The PDK used here is ASAP7 with modified .lib files: the timing, capacitance and power values were changed, while the .lef, .gds and wire RC files are unchanged. All results below are for the modified .lib, and differ from what the original PDK gives.

**src/rtl/pass_next_framer.sv**
```systemverilog
// rtl/pass_next_framer.sv - round-robin readout framer with tx word; optional frame checksum via PASS_NEXT_CSUM_EN
module pass_next_framer #(
    parameter int DATA_W      = 32,
    parameter int NUM_CH      = 2,
    parameter int FRAME_LEN   = 1022,
    parameter int SYNC_STAGES = 2
) (
    input  logic                                     clk,
    input  logic                                     res,
    input  logic                                     r_next,
    input  logic                                     new_tx,
    input  logic [NUM_CH*DATA_W-1:0]                 data_in,
    input  logic [DATA_W-1:0]                        data_in_tx,
    output logic [DATA_W-1:0]                        data_out,
    output logic                                     out_valid,
    output logic                                     frame_end,
    output logic [((NUM_CH > 1) ? $clog2(NUM_CH) : 1)-1:0] ch_idx
);

    localparam int CH_W  = (NUM_CH > 1) ? $clog2(NUM_CH) : 1;
    localparam int CNT_W = (FRAME_LEN > 1) ? $clog2(FRAME_LEN + 1) : 1;

    typedef enum logic [1:0] {
        S_DATA = 2'd0,
`ifdef PASS_NEXT_CSUM_EN
        S_CSUM = 2'd2,
`endif
        S_TX   = 2'd1
    } state_t;

    logic [SYNC_STAGES-1:0] rn_sync_q;
    logic [SYNC_STAGES-1:0] nt_sync_q;
    logic                   rn_prev_q;
    logic                   nt_prev_q;
    logic                   req_edge;
    logic                   new_edge;

    state_t              state_q, state_d;
    logic [CNT_W-1:0]    cnt_q, cnt_d;
    logic [CH_W-1:0]     ch_q, ch_d;
    logic [DATA_W-1:0]   data_q, data_d;
    logic                valid_q, valid_d;
    logic                fend_q, fend_d;

    state_t              state_base;
    logic [CNT_W-1:0]    cnt_base;
    logic [CH_W-1:0]     ch_base;
    logic [DATA_W-1:0]   ch_word;
`ifdef PASS_NEXT_CSUM_EN
    logic [DATA_W-1:0]   csum_q, csum_d, csum_base;
`endif

    // Bring the async strobes into clk and keep the previous synchronised level for edge detection
    always_ff @(posedge clk or negedge res) begin
        if (!res) begin
            rn_sync_q <= '0;
            nt_sync_q <= '0;
            rn_prev_q <= 1'b0;
            nt_prev_q <= 1'b0;
        end else begin
            rn_sync_q <= {rn_sync_q[SYNC_STAGES-2:0], r_next};
            nt_sync_q <= {nt_sync_q[SYNC_STAGES-2:0], new_tx};
            rn_prev_q <= rn_sync_q[SYNC_STAGES-1];
            nt_prev_q <= nt_sync_q[SYNC_STAGES-1];
        end
    end

    assign req_edge = rn_sync_q[SYNC_STAGES-1] & ~rn_prev_q;
    assign new_edge = nt_sync_q[SYNC_STAGES-1] & ~nt_prev_q;

    // Framer state register
    always_ff @(posedge clk or negedge res) begin
        if (!res) begin
            state_q <= S_DATA;
            cnt_q   <= '0;
            ch_q    <= '0;
            data_q  <= '0;
            valid_q <= 1'b0;
            fend_q  <= 1'b0;
`ifdef PASS_NEXT_CSUM_EN
            csum_q  <= '0;
`endif
        end else begin
            state_q <= state_d;
            cnt_q   <= cnt_d;
            ch_q    <= ch_d;
            data_q  <= data_d;
            valid_q <= valid_d;
            fend_q  <= fend_d;
`ifdef PASS_NEXT_CSUM_EN
            csum_q  <= csum_d;
`endif
        end
    end

    // Restart is applied first so a coincident request emits channel 0 of the new frame
    always_comb begin
        state_base = state_q;
        cnt_base   = cnt_q;
        ch_base    = ch_q;
`ifdef PASS_NEXT_CSUM_EN
        csum_base  = csum_q;
`endif
        if (new_edge) begin
            state_base = S_DATA;
            cnt_base   = '0;
            ch_base    = '0;
`ifdef PASS_NEXT_CSUM_EN
            csum_base  = '0;
`endif
        end

        ch_word = '0;
        for (int k = 0; k < NUM_CH; k++) begin
            if (ch_base == CH_W'(k)) begin
                ch_word = data_in[k*DATA_W +: DATA_W];
            end
        end

        state_d = state_base;
        cnt_d   = cnt_base;
        ch_d    = ch_base;
        data_d  = data_q;
        valid_d = 1'b0;
        fend_d  = 1'b0;
`ifdef PASS_NEXT_CSUM_EN
        csum_d  = csum_base;
`endif

        if (req_edge) begin
            valid_d = 1'b1;
            case (state_base)
                S_DATA: begin
                    data_d = ch_word;
                    ch_d   = (ch_base == CH_W'(NUM_CH - 1)) ? '0 : ch_base + CH_W'(1);
`ifdef PASS_NEXT_CSUM_EN
                    csum_d = csum_base ^ ch_word;
`endif
                    if (cnt_base == CNT_W'(FRAME_LEN - 1)) begin
                        cnt_d   = '0;
                        state_d = S_TX;
                    end else begin
                        cnt_d = cnt_base + CNT_W'(1);
                    end
                end
                S_TX: begin
                    data_d = data_in_tx;
                    ch_d   = '0;
`ifdef PASS_NEXT_CSUM_EN
                    state_d = S_CSUM;
`else
                    fend_d  = 1'b1;
                    state_d = S_DATA;
`endif
                end
`ifdef PASS_NEXT_CSUM_EN
                S_CSUM: begin
                    data_d  = csum_base;
                    fend_d  = 1'b1;
                    csum_d  = '0;
                    state_d = S_DATA;
                end
`endif
                default: begin
                    state_d = S_DATA;
                end
            endcase
        end
    end

    assign data_out  = data_q;
    assign out_valid = valid_q;
    assign frame_end = fend_q;
    assign ch_idx    = ch_q;

endmodule
```
**config.mk**
```make
export PLATFORM = asap7
export DESIGN_NAME = pass_next_framer
export DESIGN_NICKNAME = d
export VERILOG_FILES = /design/src/rtl/pass_next_framer.sv
export SDC_FILE = /design/constraint.sdc
export NUM_CORES = 1
export LEC_CHECK = 0
export BUFFER_PORTS_ARGS = -buffer_cell BUFx3_ASAP7_75t_R
export CAP_MARGIN = 20
export CORE_ASPECT_RATIO = 0.6
export CORE_MARGIN = 1.5
export CORE_UTILIZATION = 46
export CORNER = TC
export DETAILED_ROUTE_END_ITERATION = 8
export PLACE_DENSITY_LB_ADDON = 0.3
export SETUP_SLACK_MARGIN = 2.0
export SYNTH_ARGS = -nofsm -noshare
export SYNTH_HDL_FRONTEND = slang
export SYNTH_SLANG_ARGS = --single-unit
export TC_NLDM_LIB_FILES = /design/modified/asap7sc7p5t_AO_RVT_TT_nldm_211120.lib /design/modified/asap7sc7p5t_INVBUF_RVT_TT_nldm_220122.lib /design/modified/asap7sc7p5t_OA_RVT_TT_nldm_211120.lib /design/modified/asap7sc7p5t_SIMPLE_RVT_TT_nldm_211120.lib /design/modified/asap7sc7p5t_SEQ_RVT_TT_nldm_220123.lib
```
**constraint.sdc**
```tcl
# times in ps, capacitances in fF
create_clock -name clk -period 170 [get_ports clk]
set_input_delay 34 -clock clk [delete_from_list [all_inputs] [get_ports clk]]
set_output_delay 34 -clock clk [all_outputs]
set_load 5 [all_outputs]
```
**asap7_excerpts/config.mk**
```make
# From asap7/config.mk (excerpt)
# The design's config.mk overrides what is set with ?=.
export DONT_USE_CELLS          = *x1p*_ASAP7* *xp*_ASAP7*
export DONT_USE_CELLS          += SDF* ICG*
export MIN_ROUTING_LAYER       ?= M2
export MIN_CLK_ROUTING_LAYER   ?= M4
export MAX_ROUTING_LAYER       ?= M7
```
**asap7_excerpts/tech.lef**
```lef
# From asap7/lef/asap7_tech_1x_201209.lef (excerpt)
LAYER M1
  TYPE ROUTING ;
  DIRECTION VERTICAL ;
  PITCH 0.036 ;
  WIDTH 0.018 ;
END M1
LAYER M2
  TYPE ROUTING ;
  DIRECTION HORIZONTAL ;
  WIDTH 0.018 ;
  PITCH 0.045 0.036 ;
END M2
LAYER M3
  TYPE ROUTING ;
  DIRECTION VERTICAL ;
  PITCH 0.036 ;
  WIDTH 0.018 ;
END M3
LAYER M4
  TYPE ROUTING ;
  DIRECTION HORIZONTAL ;
  PITCH 0.048 ;
  WIDTH 0.024 ;
END M4
LAYER M5
  TYPE ROUTING ;
  DIRECTION VERTICAL ;
  PITCH 0.048 ;
  WIDTH 0.024 ;
END M5
LAYER M6
  TYPE ROUTING ;
  DIRECTION HORIZONTAL ;
  PITCH 0.064 ;
  WIDTH 0.032 ;
END M6
LAYER M7
  TYPE ROUTING ;
  DIRECTION VERTICAL ;
  PITCH 0.064 ;
  WIDTH 0.032 ;
  TYPE ROUTING ;
  DIRECTION VERTICAL ;
END M7
# From asap7/lef/asap7sc7p5t_28_R_1x_220121a.lef (excerpt)
SITE asap7sc7p5t
  CLASS CORE ;
  SIZE 0.054 BY 0.270 ;
END asap7sc7p5t
```
**asap7_excerpts/setRC.tcl**
```tcl
# From asap7/setRC.tcl (excerpt)
# Resistance in kohm and capacitance in fF, per um of wire. Final timing uses extracted values instead.
set_layer_rc -layer M2 -resistance 4.62311E-02 -capacitance 1.84542E-01
set_layer_rc -layer M3 -resistance 3.63251E-02 -capacitance 1.53955E-01
set_layer_rc -layer M4 -resistance 2.03083E-02 -capacitance 1.89434E-01
set_layer_rc -layer M5 -resistance 1.93005E-02 -capacitance 1.71593E-01
set_layer_rc -layer M6 -resistance 1.18619E-02 -capacitance 1.76146E-01
set_layer_rc -layer M7 -resistance 1.25311E-02 -capacitance 1.47030E-01
set_wire_rc -signal -resistance 3.23151E-02 -capacitance 1.73323E-01
set_wire_rc -clock -resistance 5.13971E-02 -capacitance 1.44549E-01
```
**asap7_excerpts/modified/cells.lib**
```liberty
/* Modified .lib (not the original ASAP7 values) */
/* An excerpt, not the whole library; the values are the modified ones that the flow read. Cells:
   for some kinds of gate, the type with the most total area after synthesis of the first run. It
   also covers part of the worst setup path after synthesis of the first run. Some of that path's
   arcs have their delay table, with only the index points near the path's slews and loads. Of an
   arc's conditions, only those that set its delay on the path are kept. The other tables are
   samples, cut to their first index points. All files have the units and conditions of the first.
   Everything else is left out. */
/* /design/modified/asap7sc7p5t_AO_RVT_TT_nldm_211120.lib (modified) */
library (asap7sc7p5t_AO_RVT_TT_nldm_211120) {
  delay_model : table_lookup;
  capacitive_load_unit (1,ff);
  leakage_power_unit : "1pW";
  time_unit : "1ps";
  voltage_unit : "1V";
  input_threshold_pct_fall : 50;
  input_threshold_pct_rise : 50;
  nom_voltage : 0.7;
  output_threshold_pct_fall : 50;
  output_threshold_pct_rise : 50;
  slew_lower_threshold_pct_fall : 10;
  slew_lower_threshold_pct_rise : 10;
  slew_upper_threshold_pct_fall : 90;
  slew_upper_threshold_pct_rise : 90;
  lu_table_template (delay_template_7x7_x1) {
    variable_1 : input_net_transition;
    variable_2 : total_output_net_capacitance;
  }
  cell (AO21x1_ASAP7_75t_R) {
    area : 0.08748;
    leakage_power () {
      value : 138.32;
    }
    pin (Y) {
      direction : output;
      function : "(A1 * A2) + (B)";
      max_capacitance : 46.08;
      timing () {
        related_pin : "A1";
        timing_sense : positive_unate;
        timing_type : combinational;
        cell_rise (delay_template_7x7_x1) {
          index_1 ("5, 10");
          index_2 ("0.72, 1.44");
          values ( \
            "10.7702, 12.8842", \
            "11.4859, 13.5988" \
          );
        }
      }
    }
    pin (A1) {
      direction : input;
      capacitance : 0.695031;
    }
    pin (A2) {
      direction : input;
      capacitance : 0.712525;
    }
    pin (B) {
      direction : input;
      capacitance : 0.713421;
    }
  }
}
/* /design/modified/asap7sc7p5t_INVBUF_RVT_TT_nldm_220122.lib (modified) */
library (asap7sc7p5t_INVBUF_RVT_TT_nldm_211120) {
  lu_table_template (delay_template_7x7_x1) {
    variable_1 : input_net_transition;
    variable_2 : total_output_net_capacitance;
  }
  cell (BUFx2_ASAP7_75t_R) {
    area : 0.0729;
    leakage_power () {
      value : 326.058;
    }
    pin (Y) {
      direction : output;
      function : "A";
      max_capacitance : 92.16;
      timing () {
        related_pin : "A";
        timing_sense : positive_unate;
        timing_type : combinational;
        cell_rise (delay_template_7x7_x1) {
          index_1 ("5, 10");
          index_2 ("1.44, 2.88");
          values ( \
            "13.3685, 15.9859", \
            "14.7718, 17.3342" \
          );
        }
      }
    }
    pin (A) {
      direction : input;
      capacitance : 0.518251;
    }
  }
  cell (INVx1_ASAP7_75t_R) {
    area : 0.04374;
    leakage_power () {
      value : 64.4601;
    }
    pin (Y) {
      direction : output;
      function : "!A";
      max_capacitance : 46.08;
      timing () {
        related_pin : "A";
        timing_sense : negative_unate;
        timing_type : combinational;
        cell_rise (delay_template_7x7_x1) {
          index_1 ("5, 10, 20");
          index_2 ("0.72, 1.44");
          values ( \
            "5.18036, 7.38094", \
            "6.52452, 8.71193", \
            "8.6949, 11.4514" \
          );
        }
      }
    }
    pin (A) {
      direction : input;
      capacitance : 0.638526;
    }
  }
}
/* /design/modified/asap7sc7p5t_OA_RVT_TT_nldm_211120.lib (modified) */
library (asap7sc7p5t_OA_RVT_TT_nldm_211120) {
  lu_table_template (delay_template_7x7_x1) {
    variable_1 : input_net_transition;
    variable_2 : total_output_net_capacitance;
  }
  power_lut_template (power_template_7x7_x1) {
    variable_1 : input_transition_time;
    variable_2 : total_output_net_capacitance;
  }
  cell (OAI22x1_ASAP7_75t_R) {
    area : 0.1458;
    leakage_power () {
      value : 314.94;
    }
    pin (Y) {
      direction : output;
      function : "(!A1 * !A2) + (!B1 * !B2)";
      max_capacitance : 46.08;
      timing () {
        related_pin : "A1";
        timing_sense : negative_unate;
        timing_type : combinational;
        cell_rise (delay_template_7x7_x1) {
          index_1 ("5, 10");
          index_2 ("0.72, 1.44");
          values ( \
            "6.19446, 7.96776", \
            "6.94176, 8.72034" \
          );
        }
      }
      internal_power () {
        related_pin : "B2";
        when : "(!A1 * A2 * !B1)";
        rise_power (power_template_7x7_x1) {
          index_1 ("5, 10");
          index_2 ("0.72, 1.44, 2.88");
          values ( \
            "0.4786, 0.479645, 0.481586", \
            "0.471024, 0.471206, 0.476428" \
          );
        }
      }
    }
    pin (A1) {
      direction : input;
      capacitance : 1.07027;
    }
    pin (A2) {
      direction : input;
      capacitance : 1.2082;
    }
    pin (B1) {
      direction : input;
      capacitance : 0.978748;
    }
    pin (B2) {
      direction : input;
      capacitance : 1.12179;
    }
  }
}
/* /design/modified/asap7sc7p5t_SIMPLE_RVT_TT_nldm_211120.lib (modified) */
library (asap7sc7p5t_SIMPLE_RVT_TT_nldm_211120) {
  lu_table_template (delay_template_7x7_x1) {
    variable_1 : input_net_transition;
    variable_2 : total_output_net_capacitance;
  }
  power_lut_template (power_template_7x7_x1) {
    variable_1 : input_transition_time;
    variable_2 : total_output_net_capacitance;
  }
  cell (AND2x2_ASAP7_75t_R) {
    area : 0.08748;
    leakage_power () {
      value : 350.499;
    }
    pin (Y) {
      direction : output;
      function : "(A * B)";
      max_capacitance : 92.16;
    }
    pin (A) {
      direction : input;
      capacitance : 0.517159;
    }
    pin (B) {
      direction : input;
      capacitance : 0.563165;
    }
  }
  cell (AND3x1_ASAP7_75t_R) {
    area : 0.08748;
    pin (Y) {
      direction : output;
      function : "(A * B * C)";
      max_capacitance : 46.08;
      timing () {
        related_pin : "C";
        timing_sense : positive_unate;
        timing_type : combinational;
        cell_rise (delay_template_7x7_x1) {
          index_1 ("5, 10");
          index_2 ("0.72, 1.44");
          values ( \
            "16.7772, 19.4762", \
            "17.4848, 20.1792" \
          );
        }
      }
    }
    pin (A) {
      direction : input;
      capacitance : 0.631038;
    }
    pin (B) {
      direction : input;
      capacitance : 0.591726;
    }
    pin (C) {
      direction : input;
      capacitance : 0.59095;
    }
  }
  cell (NAND2x1_ASAP7_75t_R) {
    area : 0.08748;
    leakage_power () {
      value : 140.503;
    }
    pin (Y) {
      direction : output;
      function : "(!A) + (!B)";
      max_capacitance : 46.08;
      timing () {
        related_pin : "A";
        timing_sense : negative_unate;
        timing_type : combinational;
        cell_fall (delay_template_7x7_x1) {
          index_1 ("10, 20");
          index_2 ("0.72, 1.44, 2.88");
          values ( \
            "6.08051, 7.54901, 10.4245", \
            "7.33932, 9.06722, 12.1355" \
          );
        }
      }
      internal_power () {
        related_pin : "B";
        rise_power (power_template_7x7_x1) {
          index_1 ("5, 10");
          index_2 ("0.72, 1.44");
          values ( \
            "0.267575, 0.278219", \
            "0.257048, 0.265388" \
          );
        }
      }
    }
    pin (A) {
      direction : input;
      capacitance : 0.871361;
    }
    pin (B) {
      direction : input;
      capacitance : 0.871491;
    }
  }
  cell (NOR2x1_ASAP7_75t_R) {
    area : 0.08748;
    leakage_power () {
      value : 104.22;
    }
    pin (Y) {
      direction : output;
      function : "(!A * !B)";
      max_capacitance : 46.08;
      timing () {
        related_pin : "A";
        timing_sense : negative_unate;
        timing_type : combinational;
        cell_rise (delay_template_7x7_x1) {
          index_1 ("5, 10");
          index_2 ("0.72, 1.44, 2.88");
          values ( \
            "7.31197, 9.52236, 13.8769", \
            "8.49657, 10.7244, 15.1015" \
          );
        }
      }
    }
    pin (A) {
      direction : input;
      capacitance : 1.1816;
    }
    pin (B) {
      direction : input;
      capacitance : 1.20027;
    }
  }
  cell (OR3x1_ASAP7_75t_R) {
    area : 0.08748;
    leakage_power () {
      value : 224.245;
    }
    pin (Y) {
      direction : output;
      function : "(A) + (B) + (C)";
      max_capacitance : 46.08;
    }
    pin (A) {
      direction : input;
      capacitance : 0.490952;
    }
    pin (B) {
      direction : input;
      capacitance : 0.459041;
    }
    pin (C) {
      direction : input;
      capacitance : 0.459279;
    }
  }
  cell (OR4x1_ASAP7_75t_R) {
    area : 0.10206;
    pin (Y) {
      direction : output;
      function : "(A) + (B) + (C) + (D)";
      max_capacitance : 46.08;
      timing () {
        related_pin : "D";
        timing_sense : positive_unate;
        timing_type : combinational;
        cell_fall (delay_template_7x7_x1) {
          index_1 ("10, 20");
          index_2 ("2.88, 5.76, 11.52");
          values ( \
            "38.1892, 46.9205, 62.4882", \
            "39.678, 48.4038, 63.9742" \
          );
        }
      }
    }
    pin (A) {
      direction : input;
      capacitance : 0.494825;
    }
    pin (B) {
      direction : input;
      capacitance : 0.45804;
    }
    pin (C) {
      direction : input;
      capacitance : 0.454655;
    }
    pin (D) {
      direction : input;
      capacitance : 0.470803;
    }
  }
  cell (TIEHIx1_ASAP7_75t_R) {
    area : 0.04374;
    leakage_power () {
      value : 2.02548;
    }
    pin (H) {
      direction : output;
      function : "1";
    }
  }
  cell (XNOR2x2_ASAP7_75t_R) {
    area : 0.16038;
    leakage_power () {
      value : 525.112;
    }
    pin (Y) {
      direction : output;
      function : "(A * B) + (!A * !B)";
      max_capacitance : 92.16;
    }
    pin (A) {
      direction : input;
      capacitance : 0.836483;
    }
    pin (B) {
      direction : input;
      capacitance : 0.808699;
    }
  }
  cell (XOR2x2_ASAP7_75t_R) {
    area : 0.16038;
    pin (Y) {
      direction : output;
      function : "(A * !B) + (!A * B)";
      max_capacitance : 92.16;
      timing () {
        related_pin : "B";
        timing_sense : negative_unate;
        timing_type : combinational;
        when : "A";
        cell_rise (delay_template_7x7_x1) {
          index_1 ("10, 20, 40");
          index_2 ("1.44, 2.88");
          values ( \
            "22.6214, 25.1232", \
            "24.908, 27.4095", \
            "28.7864, 31.3313" \
          );
        }
      }
    }
    pin (A) {
      direction : input;
      capacitance : 0.79192;
    }
    pin (B) {
      direction : input;
      capacitance : 0.835947;
    }
  }
}
/* /design/modified/asap7sc7p5t_SEQ_RVT_TT_nldm_220123.lib (modified) */
library (asap7sc7p5t_SEQ_RVT_TT_nldm_220123) {
  lu_table_template (delay_template_7x7) {
    variable_1 : input_net_transition;
    variable_2 : total_output_net_capacitance;
  }
  power_lut_template (passive_power_template_7x1) {
    variable_1 : input_transition_time;
  }
  cell (DFFASRHQNx1_ASAP7_75t_R) {
    area : 0.37908;
    leakage_power () {
      value : 432.832;
    }
    pin (QN) {
      direction : output;
      function : "IQN";
      max_capacitance : 46.08;
      timing () {
        related_pin : "CLK";
        timing_sense : non_unate;
        timing_type : rising_edge;
        cell_rise (delay_template_7x7) {
          index_1 ("5, 10");
          index_2 ("0.72, 1.44, 2.88, 5.76");
          values ( \
            "30.7716, 33.8836, 39.001, 47.4652", \
            "31.8064, 34.9174, 40.0382, 48.503" \
          );
        }
      }
    }
    pin (CLK) {
      direction : input;
      capacitance : 0.453641;
      internal_power () {
        when : "(!D * !RESETN * !SETN * !QN)";
        rise_power (passive_power_template_7x1) {
          index_1 ("5, 10");
          values ( \
            "0.432563, 0.427855" \
          );
        }
      }
    }
    pin (D) {
      direction : input;
      capacitance : 0.550445;
    }
    pin (RESETN) {
      direction : input;
      capacitance : 0.724994;
    }
    pin (SETN) {
      direction : input;
      capacitance : 1.05786;
    }
    ff (IQN,IQNN) {
      clear : "!SETN";
      clocked_on : "CLK";
      next_state : "!D";
      preset : "!RESETN";
    }
  }
}
```
Results with the modified .lib:
# Word-level counts from Yosys, hierarchy flattened
# Index checks and enable logic that the tools add are counted.
# word_totals
ram_bits	0
wordCells	38
mem_count	0
out_inout_bits	35
register_bits	53
rom_bits	0
latchBits	0
# op_classes
magnitude_cmp	0
reduce_logical	3
n_eq_ne	2
mux	17
bitwise	4
multipliers	0
add_sub_neg	2
n_shift	0
div_mod_pow	0
# op_table
operator	count
32-bit case mux with 2 select lines	1
10-bit 2-to-1 mux	4
32-bit 2-to-1 mux	1
10-bit by 1-bit adder with 10-bit output, second input constant	1
10-bit equality test, second input constant	1
2-bit 2-to-1 mux	4
1-bit 2-to-1 mux	6
1-bit bitwise AND	2
2-bit by 1-bit equality test with 1-bit output, second input constant	1
2-bit zero test	1
1-bit NOT	2
1-bit case mux with 2 select lines	1
2-bit AND reduction	1
2-bit nonzero test	1
1-bit adder, second input constant	1

# Longest topological paths before layout
# Gate-level depths: netlist of the first run.
# depth
word_depth	7
depth_mapped	8

# Worst setup path after synthesis of the first run
# Ideal clock, no wire load.
# synth_path
path_type	flip-flop to flip-flop
startpoint	reg state_q[1]
endpoint	reg cnt_q[7]
path_stages_with_launch	6
arrival_ps	167.7
path_buffers	0
setup_slack_ps	-9.0
period_less_slack_ps	179.0
t_required_ps	158.7
setup_ps	11.3
path_cell_list	DFFASRHQNx1 -> NAND2x1 -> OR4x1 -> OR5x2 -> XOR2x2 -> AND3x1
# synth_via
elab_chain_len	4
# synth_rtl
element	line_no	text
from (decl)	38	state_t state_q, state_d;
from (signal assigned)	84	state_q <= state_d;
2-bit 2-to-1 mux	104	if (new_edge) begin
2-bit zero test	132	case (state_base)
10-bit 2-to-1 mux	132	
10-bit 2-to-1 mux	130	if (req_edge) begin
named net cnt_d[7]	39	logic [CNT_W-1:0] cnt_q, cnt_d;
to (signal assigned)	85	cnt_q <= cnt_d;
to (decl)	39	
# The timed path passes the listed nets, and every way through them passes these cells.
# A chain may end at the register's enable or synchronous reset.

# Final worst setup path of the first run
# layout_path
startpoint	reg state_q[1]
endpoint	reg cnt_q[8]
# Same word-level chain as after synthesis.

# The excerpt's cells in the synthesized netlist of the first run
# synth_cells_by_type
lib_cell	count	area_um2
DFFASRHQNx1	53	20.091
OAI22x1	32	4.666
NAND2x1	38	3.324
INVx1	74	3.237
BUFx2	15	1.094
XNOR2x2	5	0.802
NOR2x1	6	0.525
OR3x1	6	0.525
OR4x1	5	0.510
AO21x1	5	0.437
AND2x2	4	0.350
AND3x1	4	0.350
XOR2x2	2	0.321
TIEHIx1	1	0.044
other types (14)	88	10.075
total	338	46.350

# Slew, load and delay along the worst setup path after synthesis of the first run
# Ideal clock, no wire load.
# synth_path_start
path_type	flip-flop to flip-flop
launch_clock_arrival_ps	0.0
# synth_arcs
lib_cell	pins	edges	input_transition_ps	output_load_fF	cell_delay_ps
DFFASRHQNx1	CLK to QN	rise to rise	0.0	2.06	35.0
NAND2x1	A to Y	rise to fall	19.1	2.06	10.3
OR4x1	D to Y	fall to fall	12.4	3.14	39.3
OR5x2	D to Y	fall to fall	24.0	0.83	44.8
XOR2x2	B to Y	fall to rise	13.7	0.59	22.0
AND3x1	C to Y	rise to rise	6.0	0.55	16.3
# synth_capture
arrival_ps	167.7
t_required_ps	158.7
setup_slack_ps	-9.0

Results with the modified .lib:
==> results of run 1 <==
## stage by stage
stage,utilization,setup slack (ps),std cells,instance area (sq um)
after global placement,0.6411,-0.8113,580,62.55
after global routing,0.6814,-5.747,618,66.48
after floorplan,-,-7.149,390,48.78
after detailed placement,0.6411,-4.725,580,62.55
final,0.6814,-2.444,618,66.48
after CTS,0.6518,-3.118,591,63.60
## layout make-up
cell class                 count  area (sq um)
sequential                    53         20.09
clock buffer                   7        0.7436
timing repair buffer         187         17.23
tie                           53         2.318
inverter                      76         3.368
fill                         507         31.08
clock inverter                 1       0.05832
multi-input combinational    185         21.04
tap                           56         1.633
## worst paths after layout
check	slack (ps)	end	start	cells after the start
max reg2reg	-2	cnt_q[8]	state_q[1]	6
min reg2reg	27	nt_sync_q[1]	nt_sync_q[0]	1
min	2	data_out[23]	data_in_tx[23]	3
max in group asynchronous	126	data_out[11]	res	1
max	-2	cnt_q[8]	state_q[1]	6
min in group asynchronous	11	nt_sync_q[0]	res	1
## power breakdown
group / internal [mW] / total [mW] / switching (mW)
Clock: 0.101 / 0.213 / 0.112
Sequential: 0.539 / 0.575 / 0.0362
Combinational: 0.257 / 0.475 / 0.219
## placed cells by master (no fill, tap or decap), types with 2 or more instances in the layout
cell type and count:
BUFx3 164, INVx1 74, DFFASRHQNx1 53, TIEHIx1 53, NAND2x1 37, OA211x2 34
OAI21x1 32, OAI22x1 32, BUFx2 10, BUFx4 7, NOR2x1 6, OR3x1 5
OR4x1 5, XNOR2x2 5, BUFx6f 5, AND2x2 4, AND3x1 4, BUFx4f 4
AO21x1 3, BUFx12f 3, INVx2 2, OR5x2 2, AO21x2 2, OR2x2 2
XOR2x2 2, AOI21x1 2, OA21x2 2
## worst register-to-register path, stage by stage, from the launching register on
cell,delay (ps)
DFFASRHQNx1,38
NAND2x1,9
OR4x1,35
BUFx3,19
OR4x1,30
XNOR2x2,19
AND2x2,13
## cell usage after synthesis (all sizes together)
cell type	n	area [sq um]
OR2	2	0.1750
XNOR2	5	0.8019
OA21	2	0.2041
NOR2	6	0.5249
AND3	4	0.3499
AOI21	2	0.2333
BUF	23	1.910
NAND2	38	3.324
AND4	1	0.1166
OR3	6	0.5249
XOR2	2	0.3208
DFFASRHQN	53	20.09
AOI211	1	0.1750
OR4	5	0.5103
OA211	34	3.966
INV	76	3.368
OAI21	32	3.732
TIEHI	1	0.04374
OR5	3	0.3791
OAI22	32	4.666
AO21	5	0.4374
AND2	5	0.4957
## state kept, by name (all words and copies together) (netlist names)
signal,flops
out_valid,1
state_q,2
rn_prev_q,1
rn_sync_q,2
nt_sync_q,2
cnt_q,10
ch_idx,1
frame_end,1
data_out,32
nt_prev_q,1
## cell families after synthesis
| kind of cell | after synthesis | synth area share |
|---|---|---|
| and+or+nand+nor | 70 | 0.1381 |
| other | 1 | 0.0009437 |
| AOI/OAI and AO/OA | 108 | 0.2894 |
| buffers and inverters | 99 | 0.1139 |
| xor gates and xnor gates | 7 | 0.02422 |
| DFF | 53 | 0.4335 |
## what timing repair did
| action | 4_1_cts | 5_1_grt |
|---|---|---|
| setup endpoints to repair | 5 | 35 |
| resized for setup | 1 | 15 |
| hold buffers | 2 | 8 |
| setup buffers | 1 | 15 |
| hold endpoints to repair | 2 | 8 |
| pin swaps | 7 | 32 |
| cloned | 0 | 4 |
## routing by layer
layer | share of wire | up-vias | global-route usage
M7 | 0 | - | 0
M6 | 0 | 0 | 0
M5 | 0.060 | 0 | 0.02954
M4 | 0.17 | 59 | 0.05383
M3 | 0.40 | 318 | 0.1277
M2 | 0.37 | 2081 | 0.1837
M1 | - | 1512 | -
==> results.tsv, run 1 <==
metric	value	unit
Critical Path Most Common Cell	OR4x1	
Synth Cell Area	46.35	sq um
clock slew at reported path FFs	22	ps
Die Ht	10.78	microns
largest net degree at the start of global routing	54	
Power per Cell Area	19010	mW/mm^2
Final ANT Viol Nets	0	
M3 wire length	485	microns
Achievable Freq	5.799	GHz
fraction of layout instances using a drive strength above 1	0.4520	
Final period util	1.014	
flop and latch count out of synthesis	53	
Max stage delay on crit path	38	ps
M4 wire length	206	microns
final wirelength	1221	microns
Post-Synthesis Mean Instance Area	0.1371	sq um
Clock Path Buffers	2	
global-route wire length before repair	1737	microns
Required @ worst endpoint	205	ps
total CTS buffers	5	
P_leak	107.6	nW
setup TNS	-5.876	ps
status	finished with violations	
Crit Path Max Fanout	4	
Worst Hold Class	primary input to flip-flop	
drt wl/cell	1.976	microns
CP Capture Type	flip-flop	
Final Critical Period	172.4	ps
max-cap violation count	0	
vias in the first global route	3533	
sequential share of the synthesized area	0.4335	
Clock Skew	3.005	ps
Final #Nets	661	
DPL Wire Length	900.3	microns
Pwr Total	1.264	mW
worst path bufs/invs	1	
DR pass1 iterations	3	
Rows	28	
Slew Limit Fails	0	
final hold violations	0	
Global Route Usage Sum	0.07954	
CP Launch Type	flip-flop	
vias	3970	
CP top delay family	simple AND/OR/NAND/NOR gates	
Die X	15.96	microns
Routed M2 length	455	microns
Initial Utilization	0.4750	
DIE AREA	171.9	sq um
slew margin rel.	0.5740	
core area	97.57	sq um
global route total overflow	0	
I/O Buffers	134	
CTS H-tree lvls	2	
kind of critical path	flip-flop to flip-flop	
root buf cell	BUFx4	
Initial DRC Count	118	
slowest CP cell	DFFASRHQNx1	
GPL Wtd Cong	0.5587	
failing checks	negative setup slack	
Worst Path Arrival	207	ps
Cells after Synth	338	
CTS sink cnt	53	
VDD IR-drop max	6.000	mV
antenna diode count	0	
Fin Hold WS	1.695	ps
Top Ports	135	
CTS tree	done	
Synth warnings	1	
Final setup viols	3	
Worst Setup Slack, final	-2.444	ps
worst-skew pair later-pin latency	45	ps
area growth from synthesis to layout	43.44	%
CP cell instances	NAND2x1 -> OR4x1 -> BUFx3 -> OR4x1 -> XNOR2x2 -> AND2x2	
worst slew pin tran	136.3	ps
RSZ-0062 raised after global routing	true	
DRC Markers	0	
Synth cell types	28	
vias per inst	6.424	
(Power assumes the default switching activity.)
==> run 2, diff against run 1 <==
--- a/config.mk
+++ b/config.mk
@@ -5,14 +5,14 @@
 export SDC_FILE = /design/constraint.sdc
 export NUM_CORES = 1
 export LEC_CHECK = 0
-export BUFFER_PORTS_ARGS = -buffer_cell BUFx3_ASAP7_75t_R
+export BUFFER_PORTS_ARGS = -buffer_cell BUFx4_ASAP7_75t_R
 export CAP_MARGIN = 20
 export CORE_ASPECT_RATIO = 0.6
 export CORE_MARGIN = 1.5
 export CORE_UTILIZATION = 46
 export CORNER = TC
 export DETAILED_ROUTE_END_ITERATION = 8
-export PLACE_DENSITY_LB_ADDON = 0.3
+export PLACE_DENSITY_LB_ADDON = 0.12
 export SETUP_SLACK_MARGIN = 2.0
 export SYNTH_ARGS = -nofsm -noshare
 export SYNTH_HDL_FRONTEND = slang
==> constraint.sdc (replaced) <==
# times in ps, capacitances in fF
create_clock -name clk -period 145 [get_ports clk]
set_input_delay 29 -clock clk [delete_from_list [all_inputs] [get_ports clk]]
set_output_delay 29 -clock clk [all_outputs]
set_load 5 [all_outputs]
Results with the modified .lib:
==> run 2 against run 1 <==
Against the previous run: the flow still finishes with violations (negative setup slack); sequential power is 16% higher; combinational power increased by 70%; first-iteration DRC count down 14%; register-to-register slack worse by 28 ps; via count grew 11%; global-route usage grew 1.7 points; utilization is 13 points higher.
==> results.tsv, run 2 (same netlist as run 1, synthesis figures left out) <==
metric	value	unit	change
Clock Skew	2.935	ps	was 3.005 ps
DR pass1 iterations	4		was 3
worst-skew pair later-pin latency	46	ps	was 45 ps
I/O Buffers	134		unchanged
CTS sink cnt	53		unchanged
Required @ worst endpoint	182	ps	was 205 ps
Achievable Freq	5.704	GHz	was 5.799 GHz
status	finished with violations		unchanged
commonest non-fill, non-tap cells in the layout	109 x BUFx4, 84 x BUFx3, 71 x INVx1		was 164 x BUFx3, 74 x INVx1, 53 x DFFASRHQNx1, 53 x TIEHIx1, 37 x NAND2x1
most common cell after layout, fill and taps aside	BUFx4		was BUFx3
Comb pwr share	0.457		was 0.376
Worst Hold Class	primary input to async pin		was primary input to flip-flop
CP Launch Type	flip-flop		unchanged
CP Capture Type	flip-flop		unchanged
global route total overflow	0		unchanged
fill count	446		was 507
FF-to-FF setup slack	-30	ps	was -2 ps
slew margin rel.	0.6023		was 0.5740
vias	4426		was 3970
DPL Wire Length	931	microns	was 900.3 microns
Worst Setup Slack, final	-30.32	ps	was -2.444 ps
VDD IR-drop max	8.058	mV	was 6.000 mV
RSZ-0062 raised after global routing	true		unchanged
Top Ports	135		unchanged
global-route wire length before repair	2070	microns	was 1737 microns
drt wl/cell	2.004	microns	was 1.976 microns
Rows	28		unchanged
final wirelength	1393	microns	was 1221 microns
Final Critical Period	175.3	ps	was 172.4 ps
switching fraction of total power	0.2731		was 0.2903
Final period util	1.209		was 1.014
root buf cell	BUFx4		unchanged
DIE AREA	171.9	sq um	unchanged
total CTS buffers	5		unchanged
fraction of layout instances using a drive strength above 1	0.5243		was 0.4520
Global Route Usage Sum	0.09698		was 0.07954
RR Startpoint	state_q[0]		was state_q[1]
worst slew pin tran	127.3	ps	was 136.3 ps
antenna diode count	0		unchanged
Clock Path Buffers	2		unchanged
Fin Hold WS	1.478	ps	was 1.695 ps
GPL Wtd Cong	0.5577		was 0.5587
NetSw	481.4	uW	was 366.9 uW
clock slew at reported path FFs	23	ps	was 22 ps
Slew Limit Fails	0		unchanged
Seq pwr share	0.378		was 0.455
reg2reg end	cnt_q[6]		was cnt_q[8]
kind of critical path	flip-flop to flip-flop		unchanged
Final #Nets	738		was 661
DRC Markers	0		unchanged
Worst Path Arrival	212	ps	was 207 ps
Clk pwr share	0.165		was 0.169
Die X	15.96	microns	unchanged
P_int	1.281	mW	was 896.8 uW
final core utilization	0.8066		was 0.6814
Final ANT Viol Nets	0		unchanged
vias per inst	6.368		was 6.424
max reg flops	32		unchanged
final hold violations	0		unchanged
Register-to-Register Path Depth	6		unchanged
CTS tree	done		unchanged
P_leak	155.2	nW	was 107.6 nW
failing checks	negative setup slack		unchanged
Initial Utilization	0.4750		unchanged
Final setup viols	43		was 3
Die Ht	10.78	microns	unchanged
Place WS	-30.34	ps	was -4.725 ps
area growth from synthesis to layout	69.80	%	was 43.44%
max-cap violation count	0		unchanged
largest net degree at the start of global routing	54		unchanged
vias in the first global route	4009		was 3533
CTS H-tree lvls	2		unchanged
Power per Cell Area	22400	mW/mm^2	was 19010 mW/mm^2
Critical Path Start	state_q[0]		was state_q[1]
Crit Path Max Fanout	5		was 4
Initial DRC Count	101		was 118
core area	97.57	sq um	unchanged
==> run 2: power by group through the flow <==
stage | Combinational, mW | Sequential (mW) | Clock, mW
finish | 0.806 | 0.667 | 0.290
global route | 0.830 | 0.669 | 0.303
CTS | 0.734 | 0.666 | 0.290
detailed placement | 0.576 | 0.690 | 0
global placement | 0.573 | 0.688 | 0
floorplan | 0.326 | 0.686 | 0
==> run 2: worst max-delay path, stage by stage (launching register included) <==
cell and delay [ps]:
DFFASRHQNx1 40, NAND2x1 9, OR4x1 32, BUFx3 18
OR4x1 27, XOR2x2 22, AND3x1 17
==> run 2: repair_timing <==
action,CTS,global route
hold buffers,2,9
setup buffers,51,15
endpoints found under the setup margin,77,77
cloned,15,0
resized for setup,76,35
hold endpoints to repair,2,9
pin swaps,13,5
==> run 2: final cells by class <==
type / instances / area [sq um] / share of cell area
timing repair buffer: 264 / 28.91 / 0.3674
multi-input combinational: 185 / 21.37 / 0.2716
sequential: 53 / 20.09 / 0.2553
inverter: 76 / 3.426 / 0.04353
tie: 53 / 2.318 / 0.02946
tap: 56 / 1.633 / 0.02075
clock buffer: 6 / 0.8311 / 0.01056
clock inverter: 2 / 0.1166 / 0.001482
==> run 2: worst max-delay path by stage <==
stage | to | slack (ps) | depth (start not counted)
3_5_place_dp | cnt_q[6] | -30 | 6
2_1_floorplan | cnt_q[7] | -32 | 5
4_1_cts | cnt_q[6] | -30 | 6
5_1_grt | cnt_q[6] | -34 | 6
3_3_place_gp | cnt_q[6] | -27 | 6
6_report | cnt_q[6] | -30 | 6
==> run 2: per-stage QoR <==
| step | TNS (ps) | instances | cell area [sq um] | power [mW] |
|---|---|---|---|---|
| 2_1_floorplan | -702.6 | 390 | 49.56 | 1.012 |
| 3_3_place_gp | -742.0 | 595 | 66.22 | 1.261 |
| 3_5_place_dp | -778.9 | 595 | 66.22 | 1.266 |
| 4_1_cts | -967.9 | 671 | 75.92 | 1.689 |
| 5_1_grt | -1199 | 695 | 78.70 | 1.801 |
| 6_report | -1066 | 695 | 78.70 | 1.763 |
==> run 2: per-layer routing <==
layer,track usage,up-vias,part of all wire,routed length [microns]
M3,0.1736,351,0.43,595
M2,0.2166,2340,0.36,503
M4,0.05966,69,0.16,222
M7,0,-,0,0
M5,0.02681,0,0.052,72
M1,-,1666,-,-
M6,0,0,0,0
==> run 3, diff against run 2 <==
--- a/config.mk
+++ b/config.mk
@@ -12,7 +12,7 @@
 export CORE_UTILIZATION = 46
 export CORNER = TC
 export DETAILED_ROUTE_END_ITERATION = 8
-export PLACE_DENSITY_LB_ADDON = 0.12
+export PLACE_DENSITY = 0.78
 export SETUP_SLACK_MARGIN = 2.0
 export SYNTH_ARGS = -nofsm -noshare
 export SYNTH_HDL_FRONTEND = slang
Results with the modified .lib:
==> run 3 against run 2 <==
Against the previous run: the flow still finishes with violations (negative setup slack); utilization fell by 1.8 points; register-to-register slack worse by 3 ps; non-clock buffer count shrank 15; fmax down 1.8%; die area is the same; critical path depth unchanged; clock power shrank 18%; critical path type unchanged; critical endpoint unchanged; largest cell class unchanged.
==> results.tsv, run 3 (same netlist as run 1, synthesis figures left out) <==
metric	value	unit	change
status	finished with violations		unchanged
failing checks	negative setup slack		unchanged
worst slew pin tran	117.4	ps	was 127.3 ps
CTS sink cnt	53		unchanged
Critical Path Most Common Cell	OR4x1		unchanged
Required @ worst endpoint	179	ps	was 182 ps
max-cap violation count	0		unchanged
CTS tree	done		unchanged
vias per inst	6.550		was 6.368
DIE AREA	171.9	sq um	unchanged
slew margin rel.	0.6332		was 0.6023
commonest non-fill, non-tap cells in the layout	108 x BUFx4, 82 x BUFx3, 74 x INVx1		was 109 x BUFx4, 84 x BUFx3, 71 x INVx1
Clock Path Buffers	2		unchanged
root buf cell	BUFx4		unchanged
kind of critical path	flip-flop to flip-flop		unchanged
global-route wire length before repair	2054	microns	was 2070 microns
CP Launch Type	flip-flop		unchanged
Final #Nets	723		was 738
area growth from synthesis to layout	66.06	%	was 69.80%
hold path depth	3		
vias in the first global route	3875		was 4009
Clock Skew	2.623	ps	was 2.935 ps
vias	4454		was 4426
Top Ports	135		unchanged
CP Capture Type	flip-flop		unchanged
Worst Path Arrival	213	ps	was 212 ps
Max stage delay on crit path	40	ps	about the same
Achievable Freq	5.601	GHz	was 5.704 GHz
P_leak	154.3	nW	was 155.2 nW
FF-to-FF setup slack	-34	ps	was -30 ps
global route total overflow	0		unchanged
Slew Limit Fails	0		unchanged
M4 wire length	223	microns	was 222 microns
Final Critical Period	178.5	ps	was 175.3 ps
Crit Path Max Fanout	5		unchanged
Initial Utilization	0.4750		unchanged
CP top delay family	simple AND/OR/NAND/NOR gates		unchanged
Worst path depth	6		unchanged
antenna diode count	0		unchanged
M3 wire length	600	microns	was 595 microns
total CTS buffers	5		unchanged
final wirelength	1396	microns	was 1393 microns
Place WS	-26.71	ps	was -30.34 ps
worst path bufs/invs	1		unchanged
RSZ-0062 raised after global routing	true		unchanged
Final period util	1.231		was 1.209
Die Ht	10.78	microns	unchanged
Routed M2 length	508	microns	was 503 microns
Global Route Usage Sum	0.09594		was 0.09698
CP cell instances	NAND2x1 -> OR4x1 -> BUFx3 -> OR4x1 -> XOR2x2 -> AND3x1		unchanged
final hold violations	0		unchanged
Register-to-Register Path Depth	6		unchanged
max reg flops	32		unchanged
I/O Buffers	134		unchanged
DR pass1 iterations	4		unchanged
most common cell after layout, fill and taps aside	BUFx4		unchanged
Fin Hold WS	1.915	ps	was 1.478 ps
worst-skew pair later-pin latency	45	ps	was 46 ps
CTS H-tree lvls	2		unchanged
fraction of layout instances using a drive strength above 1	0.5064		was 0.5243
clock slew at reported path FFs	23	ps	about the same
slowest CP cell	DFFASRHQNx1		unchanged
Initial DRC Count	64		was 101
core area	97.57	sq um	unchanged
Rows	28		unchanged
DRC Markers	0		unchanged
drt wl/cell	2.053	microns	was 2.004 microns
DPL Wire Length	949.6	microns	was 931 microns
VDD IR-drop max	7.303	mV	was 8.058 mV
Worst Setup Slack, final	-33.54	ps	was -30.32 ps
GPL Wtd Cong	0.5703		was 0.5577
Final setup viols	44		was 43
Worst Hold Class	primary input to flip-flop		was primary input to async pin
Power per Cell Area	21520	mW/mm^2	was 22400 mW/mm^2
largest net degree at the start of global routing	54		unchanged
Final ANT Viol Nets	0		unchanged
Die X	15.96	microns	unchanged
run 3: layer usage:
| metal | up-vias | share of wire | track usage |
|---|---|---|---|
| M6 | 0 | 0 | 0 |
| M3 | 375 | 0.43 | 0.1667 |
| M4 | 59 | 0.16 | 0.04521 |
| M5 | 2 | 0.045 | 0.02879 |
| M7 | - | 0 | 0 |
| M1 | 1636 | - | - |
| M2 | 2382 | 0.36 | 0.2308 |
run 3: through the flow:
step           cells  utilization  TNS, ps  area (sq um)  total power, mW
2_1_floorplan    390            -   -702.6         49.56            1.012
4_1_cts          656       0.7516   -984.4         73.34            1.578
5_1_grt          680       0.7889    -1250         76.97            1.697
3_5_place_dp     599       0.6811   -762.9         66.46            1.265
6_report         680       0.7889    -1078         76.97            1.657
3_3_place_gp     599       0.6811   -660.9         66.46            1.259
run 3: power breakdown:
part,internal (mW),switching [mW],total [mW]
combinational,0.454,0.298,0.752
sequential,0.632,0.0335,0.666
clock,0.110,0.129,0.239
total,1.20,0.460,1.66
run 3: cell type report:
class | instances | area, sq um
Tie cell | 53 | 2.318
Tap cell | 56 | 1.633
Multi-Input combinational cell | 185 | 21.32
Inverter | 76 | 3.368
Clock buffer | 8 | 0.7290
Fill cell | 451 | 20.60
Timing Repair Buffer | 249 | 27.51
Sequential cell | 53 | 20.09
run 3: worst paths after layout:
kind,start,to
setup / recovery,state_q[0],cnt_q[6]
hold reg to reg,nt_sync_q[0],nt_sync_q[1]
min in group asynchronous,res,data_out[1]
hold / removal,data_in_tx[21],data_out[21]
setup reg to reg,state_q[0],cnt_q[6]
max in group asynchronous,res,data_out[11]
run 3: tightest hold or removal path, cell delays in order:
cell and delay, ps:
BUFx4 17, OAI21x1 7, OAI22x1 4
run 3: repair_timing:
action | CTS | global route
pin swaps | 13 | 20
gates resized for setup | 53 | 51
hold buffers | 2 | 0
setup buffers | 39 | 25
endpoints found under the hold margin | 2 | 0
gates cloned | 8 | 2
endpoints found under the setup margin | 76 | 76
